`src/rtl/ecall_io_sequencer.sv`:
```
// ecall I/O sequencer: stalls fetch while an environment call is serviced,
// debounces the confirm button and writes switch input back into a0.
module ecall_io_sequencer #(
    parameter int DEBOUNCE_CYCLES = 230000,
    parameter int CNT_W           = 18
) (
    input  logic        clk,
    input  logic        reset,
    input  logic        ecall,
    input  logic [31:0] a7_data,
    input  logic [31:0] a0_data,
    input  logic        confirm_button,
    input  logic [15:0] imm_input,
    input  logic [2:0]  test_number,
    output logic        stall,
    output logic        wb_en,
    output logic [31:0] wb_data,
    output logic [31:0] seg_value,
    output logic        seg_en,
    output logic [7:0]  led_output,
    output logic        halted
);

    typedef enum logic [2:0] {
        S_IDLE, S_WAIT_PRESS, S_WAIT_RELEASE,
        S_COMMIT, S_RELEASE, S_HALT
    } state_t;

    typedef enum logic [1:0] {
        C_PRINT, C_READ_INT, C_READ_CASE, C_EXIT
    } code_t;

    state_t     r_state;
    state_t     w_state_next;
    code_t      r_code;
    code_t      w_code_in;
    code_t      w_code_next;
    logic       w_supported;
    logic       w_accept;

    logic       r_sync1;
    logic       r_sync2;
    logic       r_deb;
    logic       r_deb_q;
    logic [CNT_W-1:0] r_cnt;
    logic       w_press;
    logic       w_release;

    logic [31:0] r_seg_value;
    logic        r_seg_en;
    logic [7:0]  r_led;
    logic        w_wait_next;

    // Synchronize, debounce and delay the button level for edge detection
    always_ff @(posedge clk) begin
        if (!reset) begin
            r_sync1 <= 1'b0;
            r_sync2 <= 1'b0;
            r_deb   <= 1'b0;
            r_deb_q <= 1'b0;
            r_cnt   <= '0;
        end else begin
            r_sync1 <= confirm_button;
            r_sync2 <= r_sync1;
            r_deb_q <= r_deb;
            if (r_sync2 == r_deb) begin
                r_cnt <= '0;
            end else if (r_cnt == CNT_W'(DEBOUNCE_CYCLES - 1)) begin
                r_deb <= ~r_deb;
                r_cnt <= '0;
            end else begin
                r_cnt <= r_cnt + 1'b1;
            end
        end
    end

    assign w_press   = r_deb & ~r_deb_q;
    assign w_release = ~r_deb & r_deb_q;

    // Decode the service code with a full-width compare
    always_comb begin
        w_supported = 1'b1;
        w_code_in   = C_PRINT;
        unique case (1'b1)
            (a7_data == 32'd1):  w_code_in = C_PRINT;
            (a7_data == 32'd5):  w_code_in = C_READ_INT;
            (a7_data == 32'd12): w_code_in = C_READ_CASE;
            (a7_data == 32'd10): w_code_in = C_EXIT;
            default:             w_supported = 1'b0;
        endcase
    end

    assign w_accept    = (r_state == S_IDLE) && ecall && w_supported;
    assign w_code_next = w_accept ? w_code_in : r_code;

    // State, latched service code, display and LED registers
    always_ff @(posedge clk) begin
        if (!reset) begin
            r_state     <= S_IDLE;
            r_code      <= C_PRINT;
            r_seg_value <= 32'h0;
            r_seg_en    <= 1'b0;
            r_led       <= 8'h0;
        end else begin
            r_state <= w_state_next;
            r_code  <= w_code_next;
            if (w_accept && (w_code_in == C_PRINT)) begin
                r_seg_value <= a0_data;
                r_seg_en    <= 1'b1;
            end
            r_led <= {w_wait_next && (w_code_next == C_READ_INT),
                      5'b0,
                      w_wait_next && (w_code_next == C_READ_CASE),
                      w_state_next == S_HALT};
        end
    end

    // Next-state logic
    always_comb begin
        w_state_next = r_state;
        case (r_state)
            S_IDLE: begin
                if (w_accept) begin
                    w_state_next = (w_code_in == C_EXIT) ? S_HALT
                                                         : S_WAIT_PRESS;
                end
            end
            S_WAIT_PRESS:   if (w_press)   w_state_next = S_WAIT_RELEASE;
            S_WAIT_RELEASE: if (w_release) w_state_next = S_COMMIT;
            S_COMMIT:       w_state_next = S_RELEASE;
            S_RELEASE:      w_state_next = S_IDLE;
            S_HALT:         w_state_next = S_HALT;
            default:        w_state_next = S_IDLE;
        endcase
    end

    assign w_wait_next = (w_state_next == S_WAIT_PRESS) ||
                         (w_state_next == S_WAIT_RELEASE);

    // Outputs decoded from the current state
    always_comb begin
        stall   = 1'b0;
        wb_en   = 1'b0;
        wb_data = 32'h0;
        halted  = 1'b0;
        case (r_state)
            S_IDLE:         stall = w_accept;
            S_WAIT_PRESS:   stall = 1'b1;
            S_WAIT_RELEASE: stall = 1'b1;
            S_COMMIT: begin
                stall = 1'b1;
                if (r_code == C_READ_INT) begin
                    wb_en   = 1'b1;
                    wb_data = {16'h0, imm_input};
                end else if (r_code == C_READ_CASE) begin
                    wb_en   = 1'b1;
                    wb_data = {29'h0, test_number};
                end
            end
            S_RELEASE:      stall = 1'b0;
            S_HALT: begin
                stall  = 1'b1;
                halted = 1'b1;
            end
            default:        stall = 1'b0;
        endcase
    end

    assign seg_value  = r_seg_value;
    assign seg_en     = r_seg_en;
    assign led_output = r_led;

endmodule
```
`config.mk`:
```
export PLATFORM = ihp-sg13g2
export DESIGN_NAME = ecall_io_sequencer
export DESIGN_NICKNAME = d
export VERILOG_FILES = /design/src/rtl/ecall_io_sequencer.sv
export SDC_FILE = /design/constraint.sdc
export NUM_CORES = 1
export LEC_CHECK = 0
export ABC_AREA = 0
export BUFFER_PORTS_ARGS = -buffer_cell sg13g2_buf_2
export CORE_MARGIN = 20
export CORE_UTILIZATION = 49
export CTS_CLUSTER_DIAMETER = 60
export DETAILED_ROUTE_END_ITERATION = 6
export HOLD_SLACK_MARGIN = 0.12
export PLACE_DENSITY = 0.81
export SYNTH_ARGS = -nofsm -noshare
export SYNTH_HDL_FRONTEND = slang
export SYNTH_SLANG_ARGS = --single-unit
```
`constraint.sdc`:
```
create_clock -name clk -period 1.8 [get_ports clk]
set_input_delay 0.18 -clock clk [delete_from_list [all_inputs] [get_ports clk]]
set_output_delay 0.18 -clock clk [all_outputs]
set_load 0.01 [all_outputs]
```
# ---- Yosys cells after proc, flatten, opt, wreduce, memory -nomap -nowiden
# Index checks and enable logic that the tools add are counted.
dict set report totals {
  out_inout_bits 76
  register_bits 68
}
dict set report op_classes {
  bitwise 6
  reduce_logical 12
  muxes 16
  add_sub_neg 1
  n_eq_ne 18
}
# op n
set op_table {}
lappend op_table {{== test 32 x 4 -> 1 bit, second input constant} 2}
lappend op_table {{== test 32 x 1 -> 1 bit, second input constant} 1}
lappend op_table {{== test 32 x 3 -> 1 bit, second input constant} 1}
lappend op_table {{two-way mux 16 bit} 2}
lappend op_table {{adder 18 x 1 -> 18 bit, second input constant} 1}
lappend op_table {{== test 18 bit, second input constant} 1}
lappend op_table {{two-way mux 3 bit} 5}
lappend op_table {{case mux 3 bit (5 select lines)} 1}
lappend op_table {{== test 3 x 2 -> 1 bit, second input constant} 3}
lappend op_table {{OR reduction 4 bit} 2}
lappend op_table {{== test 2 bit, second input constant} 3}
lappend op_table {{== test 3 x 1 -> 1 bit, second input constant} 2}
lappend op_table {{== test 3 bit, second input constant} 2}
lappend op_table {{case mux 2 bit (3 select lines)} 1}
lappend op_table {{logical AND 1 bit} 5}
lappend op_table {{two-way mux 1 bit} 5}
lappend op_table {{== test 2 x 1 -> 1 bit, second input constant} 2}
lappend op_table {{NOT 1 bit} 4}
lappend op_table {{logical NOT 3 bit} 1}
lappend op_table {{OR reduction 3 bit} 1}
lappend op_table {{bitwise AND 1 bit} 2}
lappend op_table {{logical NOT 2 bit} 1}
lappend op_table {{two-way mux 2 bit} 1}
lappend op_table {{case mux 1 bit (2 select lines)} 1}
lappend op_table {{3 further kinds} 3}

# ---- Longest topological paths before layout
# Gate-level depths: netlist (run 1).
dict set report depth {
  word_depth 9
  mapped_depth 8
  depth_no_buf 6
}

# ---- Worst setup path after synthesis (run 1)
# Ideal clock, no wire load.
dict set report synth_path {
  kind {reg-to-reg}
  start {register r_state[2]}
  end {register r_seg_value[10] (netlist: seg_value[10])}
  path_buffers 2
  path_stages_with_launch 9
  arrival_time_ns 1.181
  setup_time_ns 0.117
  required_ns 1.683
  period_less_slack_ns 1.298
  slack_ns 0.502
  cell_sequence {dfrbpq_1 -> nor4_2 -> nand4_1 -> nor3_2 -> and3_1 -> buf_8 -> buf_16 -> mux2_1 -> and2_1}
}
dict set report synth_between {
  elab_chain_cells 4
}
# item line_no
set synth_rtl {}
lappend synth_rtl {{start: declaration} 33} ;# state_t r_state;
lappend synth_rtl {{start signal: assignment} 105} ;# r_state <= w_state_next;
lappend synth_rtl {{logical NOT 3 bit} 93} ;# assign w_accept = (r_state == S_IDLE) && ecall && w_supported;
lappend synth_rtl {{logical AND 1 bit (2 in a row)} 93}
lappend synth_rtl {{logical AND 1 bit} 107} ;# if (w_accept && (w_code_in == C_PRINT)) begin
lappend synth_rtl {{end signal: assignment} 108} ;# r_seg_value <= a0_data;
lappend synth_rtl {{end: declaration} 49} ;# logic [31:0] r_seg_value;
# Every way passes these cells.
# A chain may end at the register's enable or synchronous reset.

# ---- Worst setup path in the final report (run 1)
dict set report layout_path {
  start {register r_state[2]}
  end {register r_seg_value[21] (netlist: seg_value[21])}
}
# Same word-level chain as after synthesis.

==> results.toml, run 1 <==
[synthesis]
synth_area_um2 = 5990
synthFlopType = "dfrbpq_1"
synthesis.instances = 322
yosysMostFrequentCell = "dfrbpq_1"
yosys-top-cells-count = "dfrbpq_1, and2_1, mux2_1"
synth.distinct_cells = 32
yosys_warnings = 1
synth_top_area_cell = "dfrbpq_1"
ys_seq_area_frac = 0.515
synth_area_leaders = "dfrbpq_1, mux2_1, and2_1"
yosysTopAreaCellShare = 0.515
synth_seq_cells = 63
synth.avg_cell_area_um2 = 18.6

[outcome]
violations = "max-fanout violations"
outcome = "finished, violations left"

[sta]
finClkSkew_ps = 4.44
setup_viol = 0
tns_ps = 0
worst_pin_slew_ps = 244
drv_fanout = 1
grt_setup_unrepaired = "false"
worst_slew_margin_rel = 0.903
max_freq_mhz = 619
fin_crit_ps = 1620
drv_slew = 0
hold_violations = 0
fin_crit_sh = 0.898

[worst_setup_path]
crit_path_top_delay_cell = "and3_1"
path_max_fanout = 8
setup.worst_path.end = "seg_value[21]$_SDFFE_PN0P_"
crit_type = "flip-flop to flip-flop"
max_stage_delay_ps = 290
r2r-start = "r_state[2]$_SDFF_PN0_"
path_cells = "nor4_2 -> nand4_1 -> nor3_2 -> and3_1 -> buf_2 -> mux2_1 -> and2_1"
timing.rr.end = "seg_value[21]$_SDFFE_PN0P_"
setup.worst_path.start_class = "flip-flop"
required_ps = 2020
critical_path_buf_inv_count = 1
crit_path_end_kind = "flip-flop"
reg2reg_setup_slack_ps = 180
cp.arrival_ps = 1830
path_delay_family = "simple AND/OR/NAND/NOR gates"
cp_num_cells = 7
crit_start = "r_state[2]$_SDFF_PN0_"
r2r_cells = 7

[power_and_ir_drop]
power.total_uw = 3110
seq_power_share = 0.611
vdd_drop_max_mv = 4.41
p_int_uw = 2660
switching_share = 0.143
power_frac_clock = 0.336
pwr_density_cell_nw_per_um2 = 363
p_sw_uw = 443
comb_power_share = 0.053
leakagePower_uw = 0.253

[cts]
cts_buffer_depth = 2
clk_latency_ps = 330
cts_sinks = 63
numCtsBuffers = 17
cts_tree = "done"
cts_root_buffer = "buf_4"
path_clk_slew_ps = 30
cts_max_level = 4

[die]
die_x_um = 151
coreArea_um2 = 11700
die_h_um = 151
die-area_um2 = 22700
taps = 0
row_count = 28
num_io_pins = 163
initial_core_util = 0.513

[placed_design]
dp_hpwl_um = 10700
portBuffers = 141
gp_congestion = 0.545

[route]
ant_nets = 0
vias = 2712
vias_per_cell = 4.70
wl_um = 13600
wl_per_cell_um = 23.6
drc = 0
drt_iter0_drc = 156
drt-pass1-iter-count = 4

[finish]
multi_input_area_um2 = 2460
nFillCells = 538
insertedDiodeCount = 0
final_nets = 665
drive_gt1_frac = 0.296
regArea_um2 = 3090
area_growth_pct = 42.9

[global_routing]
grt_usage = 0.0811
grt_pass1_wl_um = 19700
overflow = 0
antenna_found_initial = 0
grt_pass1_vias = 2862
grt_max_degree = 17

[worst_hold_path]
hold_path_class = "input port to flip-flop"

[flow_run]
maxCapViolCount = 0
cells by family after synthesis:
group	share of synthesized area
buffers and inverters	0.0718
flip-flops	0.515
multiplexers	0.104
AO/OA/AOI/OAI	0.0284
AND/OR/NAND/NOR	0.230
XOR/XNOR	0.0485
other	0.00242
timing repair:
item                                   4_1_cts  5_1_grt
setup endpoints to repair                    0        7
resized for setup                            0        1
setup buffers                                0        0
hold buffers                                34        0
endpoints found under the hold margin       34        0
power by group through the flow:
| stage | logic [uW] | registers (uW) | clock network (uW) |
|---|---|---|---|
| after floorplan | 51.0 | 1920 | 0 |
| after global placement | 110 | 1920 | 0 |
| after detailed placement | 113 | 1920 | 0 |
| after CTS | 158 | 1900 | 1070 |
| after global routing | 180 | 1900 | 1130 |
| final | 165 | 1900 | 1040 |
registers in the layout (all words and copies together) (netlist names):
name and count:
led_output 3, r_cnt 18, r_code 2, r_deb 1, r_deb_q 1, r_state 3, r_sync1 1, r_sync2 1
seg_en 1, seg_value 32
layout by cell type (no fill, tap or decap), drive strengths merged:
cell         count
and3             4
nor4            10
dfrbpq          63
o21ai            5
mux2            34
a22oi            5
nand2b           7
tielo           21
nand2           11
or4              1
a221oi           1
and4             4
inv              8
a21oi            2
nor2            27
nor3             4
tiehi           63
nor2b            9
nand3            7
xor2            12
a21o             3
or2              3
nand4            4
dlygate4sd3     34
and2            54
buf            173
xnor2            8
tightest hold or removal path, cell delays in order:
cell and delay (ps):
buf_2 80, nor3_1 70, a21oi_1 90, nor2b_1 50
how the worst min path moves through the flow:
stage,startpoint,endpoint,slack (ps),depth (start not counted)
floorplan,r_sync1$_SDFF_PN0_,r_sync2$_SDFF_PN0_,250,1
detailed placement,r_sync1$_SDFF_PN0_,r_sync2$_SDFF_PN0_,250,1
global route,ecall,r_state[2]$_SDFF_PN0_,160,5
CTS,a7_data[2],r_state[2]$_SDFF_PN0_,160,4
global placement,r_sync1$_SDFF_PN0_,r_sync2$_SDFF_PN0_,250,1
finish,a7_data[2],r_state[2]$_SDFF_PN0_,180,4
metal layers:
metal | routed length, um | vias up | track usage
Metal1 | - | 1523 | -
Metal2 | 7280 | 1134 | 0.212
Metal3 | 6010 | 55 | 0.121
Metal4 | 315 | 0 | 0.00186
Metal5 | 0 | - | 0
per-stage QoR:
stage	utilization	setup WS [ps]	hold slack [ps]	area (um^2)	instances
global placement	0.650	208	250	7600	525
finish	0.732	183	180	8560	577
CTS	0.732	78.1	163	8550	577
global route	0.732	47.9	163	8560	577
detailed placement	0.650	138	252	7600	525
floorplan	-	502	249	6580	404
final cells by class:
cell class,instances,share of cell area
Inverter,7,0.00445
Clock inverter,1,0.000636
Tie cell,84,0.0712
Timing Repair Buffer,190,0.229
Sequential cell,63,0.361
Clock buffer,17,0.0458
Multi-Input combinational cell,215,0.288
Note: power is estimated with default switching activity, not from simulation.
==> inputs of run 2 (changes only) <==
- clock period: 1.8 -> 1.6 ns (I/O delays scaled with it)
==> run 2 against run 1 <==
  * Final area increased by 0.98%
  * Global-route usage decreased by 0.25 points
  * Routed wire length decreased by 0.48%
  * The run still ends with max-fanout violations unresolved
  * Critical endpoint is now wb_data[6]
  * Clock power increased by 13%
  * Power increased by 12%
  * Critical path type is now flip-flop to output port
  * Via count increased by 1.7%
==> results.toml, run 2 (synthesized netlist as in run 1, its figures left out) <==
[route]
wl_um = 13500
vias_per_cell = 4.74
drt_iter0_drc = 138
drc = 0
wl_per_cell_um = 23.3
ant_nets = 0
drt-pass1-iter-count = 4
vias = 2758

[die]
die_h_um = 151
row_count = 28
num_io_pins = 163
die_x_um = 151
coreArea_um2 = 11700
initial_core_util = 0.513
taps = 0
die-area_um2 = 22700

[worst_setup_path]
path_delay_family = "simple AND/OR/NAND/NOR gates"
r2r_cells = 8
required_ps = 1440
crit_start = "r_state[2]$_SDFF_PN0_"
setup.worst_path.start_class = "flip-flop"
r2r-start = "r_state[1]$_SDFF_PN0_"
setup.worst_path.end = "wb_data[6]"
crit_path_top_delay_cell = "dfrbpq_1"
max_stage_delay_ps = 190
reg2reg_setup_slack_ps = 130
path_cells = "buf_2 -> nand2b_2 -> or2_2 -> nor2b_2 -> buf_2 -> and2_1 -> buf_2"
critical_path_buf_inv_count = 3
cp_num_cells = 7
path_max_fanout = 6
crit_type = "flip-flop to output port"
crit_path_end_kind = "output port"
timing.rr.end = "seg_value[19]$_SDFFE_PN0P_"
cp.arrival_ps = 1360
critical_path.most_common_cell = "buf_2"

[cts]
cts_sinks = 63
cts_buffer_depth = 2
cts_max_level = 4
path_clk_slew_ps = 30
numCtsBuffers = 17
cts_tree = "done"
cts_root_buffer = "buf_4"
clk_latency_ps = 320

[finish]
layout.cells.non_filler = 582
final_common_cell = "buf_2"
drive_gt1_frac = 0.308
nFillCells = 504
final_cell_mix = "buf_2, dfrbpq_1, tiehi"
final_nets = 670
largest_reg_flops = 32
area_growth_pct = 44.3
insertedDiodeCount = 0

[power_and_ir_drop]
seq_power_share = 0.612
power_frac_clock = 0.335
vdd_drop_max_mv = 6.71
comb_power_share = 0.053
p_sw_uw = 495
leakagePower_uw = 0.257
pwr_density_cell_nw_per_um2 = 404
p_int_uw = 2990
switching_share = 0.142

[sta]
fin_crit_sh = 0.950
fin_crit_ps = 1520
worst_pin_slew_ps = 233
worst_slew_margin_rel = 0.907
finClkSkew_ps = 2.82
hold_violations = 0
layout_setup_ws_ps = 80.7
drv_slew = 0
drv_fanout = 1
setup_viol = 0
max_freq_mhz = 658

[global_routing]
grt_pass1_wl_um = 19400
grt_usage = 0.0786
overflow = 0
grt_max_degree = 17
grt_pass1_vias = 2880
antenna_found_initial = 0

[placed_design]
post-place-ws_ps = 21.2
placedCellCount = 527
dp_hpwl_um = 10900
portBuffers = 141
gp_congestion = 0.545

[worst_hold_path]
hold_path_class = "input port to flip-flop"
hold_depth = 4

[outcome]
outcome = "finished, violations left"
violations = "max-fanout violations"

[flow_run]
maxCapViolCount = 0
-- run 2: timing repair --
action,4_1_cts,5_1_grt
pin swaps,0,1
gates cloned,0,0
hold buffers,34,0
setup buffers,0,3
endpoints found under the hold margin,35,0
setup endpoints to repair,7,15
resized for setup,3,6
-- run 2: worst min path at each step --
stage	startpoint	endpoint	slack (ps)
detailed placement	r_sync1$_SDFF_PN0_	r_sync2$_SDFF_PN0_	260
global route	a7_data[2]	r_state[2]$_SDFF_PN0_	170
global placement	r_sync1$_SDFF_PN0_	r_sync2$_SDFF_PN0_	250
finish	a7_data[2]	r_state[2]$_SDFF_PN0_	190
floorplan	r_sync1$_SDFF_PN0_	r_sync2$_SDFF_PN0_	250
CTS	a7_data[2]	r_state[2]$_SDFF_PN0_	170
-- run 2: tightest hold or removal path, stage by stage --
cell,delay [ps]
buf_2,80
nor3_1,80
a21oi_1,110
nor2b_1,50
-- run 2: power groups by stage --
stage / Clock [uW] / Sequential, uW / Combinational, uW
after global placement: 0 / 2160 / 124
after floorplan: 0 / 2160 / 57.4
after global routing: 1260 / 2130 / 202
after detailed placement: 0 / 2160 / 127
after CTS: 1200 / 2130 / 179
final: 1170 / 2130 / 186
-- run 2: final cells by class --
cell class | count | area [um^2] | area share
multi-input combinational | 215 | 2470 | 0.286
sequential | 63 | 3090 | 0.357
inverter | 7 | 38.1 | 0.00441
tie | 84 | 610 | 0.0706
clock inverter | 1 | 5.44 | 0.000630
timing repair buffer | 195 | 2040 | 0.236
clock buffer | 17 | 392 | 0.0454
-- run 2: per-stage QoR --
step            util  power [uW]  instance area [um^2]  TNS (ps)  hold WS [ps]
2_1_floorplan      -        2210                  6580         0           249
3_3_place_gp   0.653        2280                  7630         0           253
3_5_place_dp   0.653        2280                  7630         0           257
4_1_cts        0.735        3510                  8590         0           175
5_1_grt        0.739        3590                  8640     -60.3           172
6_report       0.739        3490                  8640         0           193
-- run 2: metal layers --
| layer | wire length, um | GRT usage | vias up |
|---|---|---|---|
| Metal4 | 163 | 0 | 0 |
| Metal1 | - | - | 1540 |
| Metal5 | 0 | 0 | - |
| Metal3 | 6100 | 0.118 | 18 |
| Metal2 | 7270 | 0.207 | 1200 |
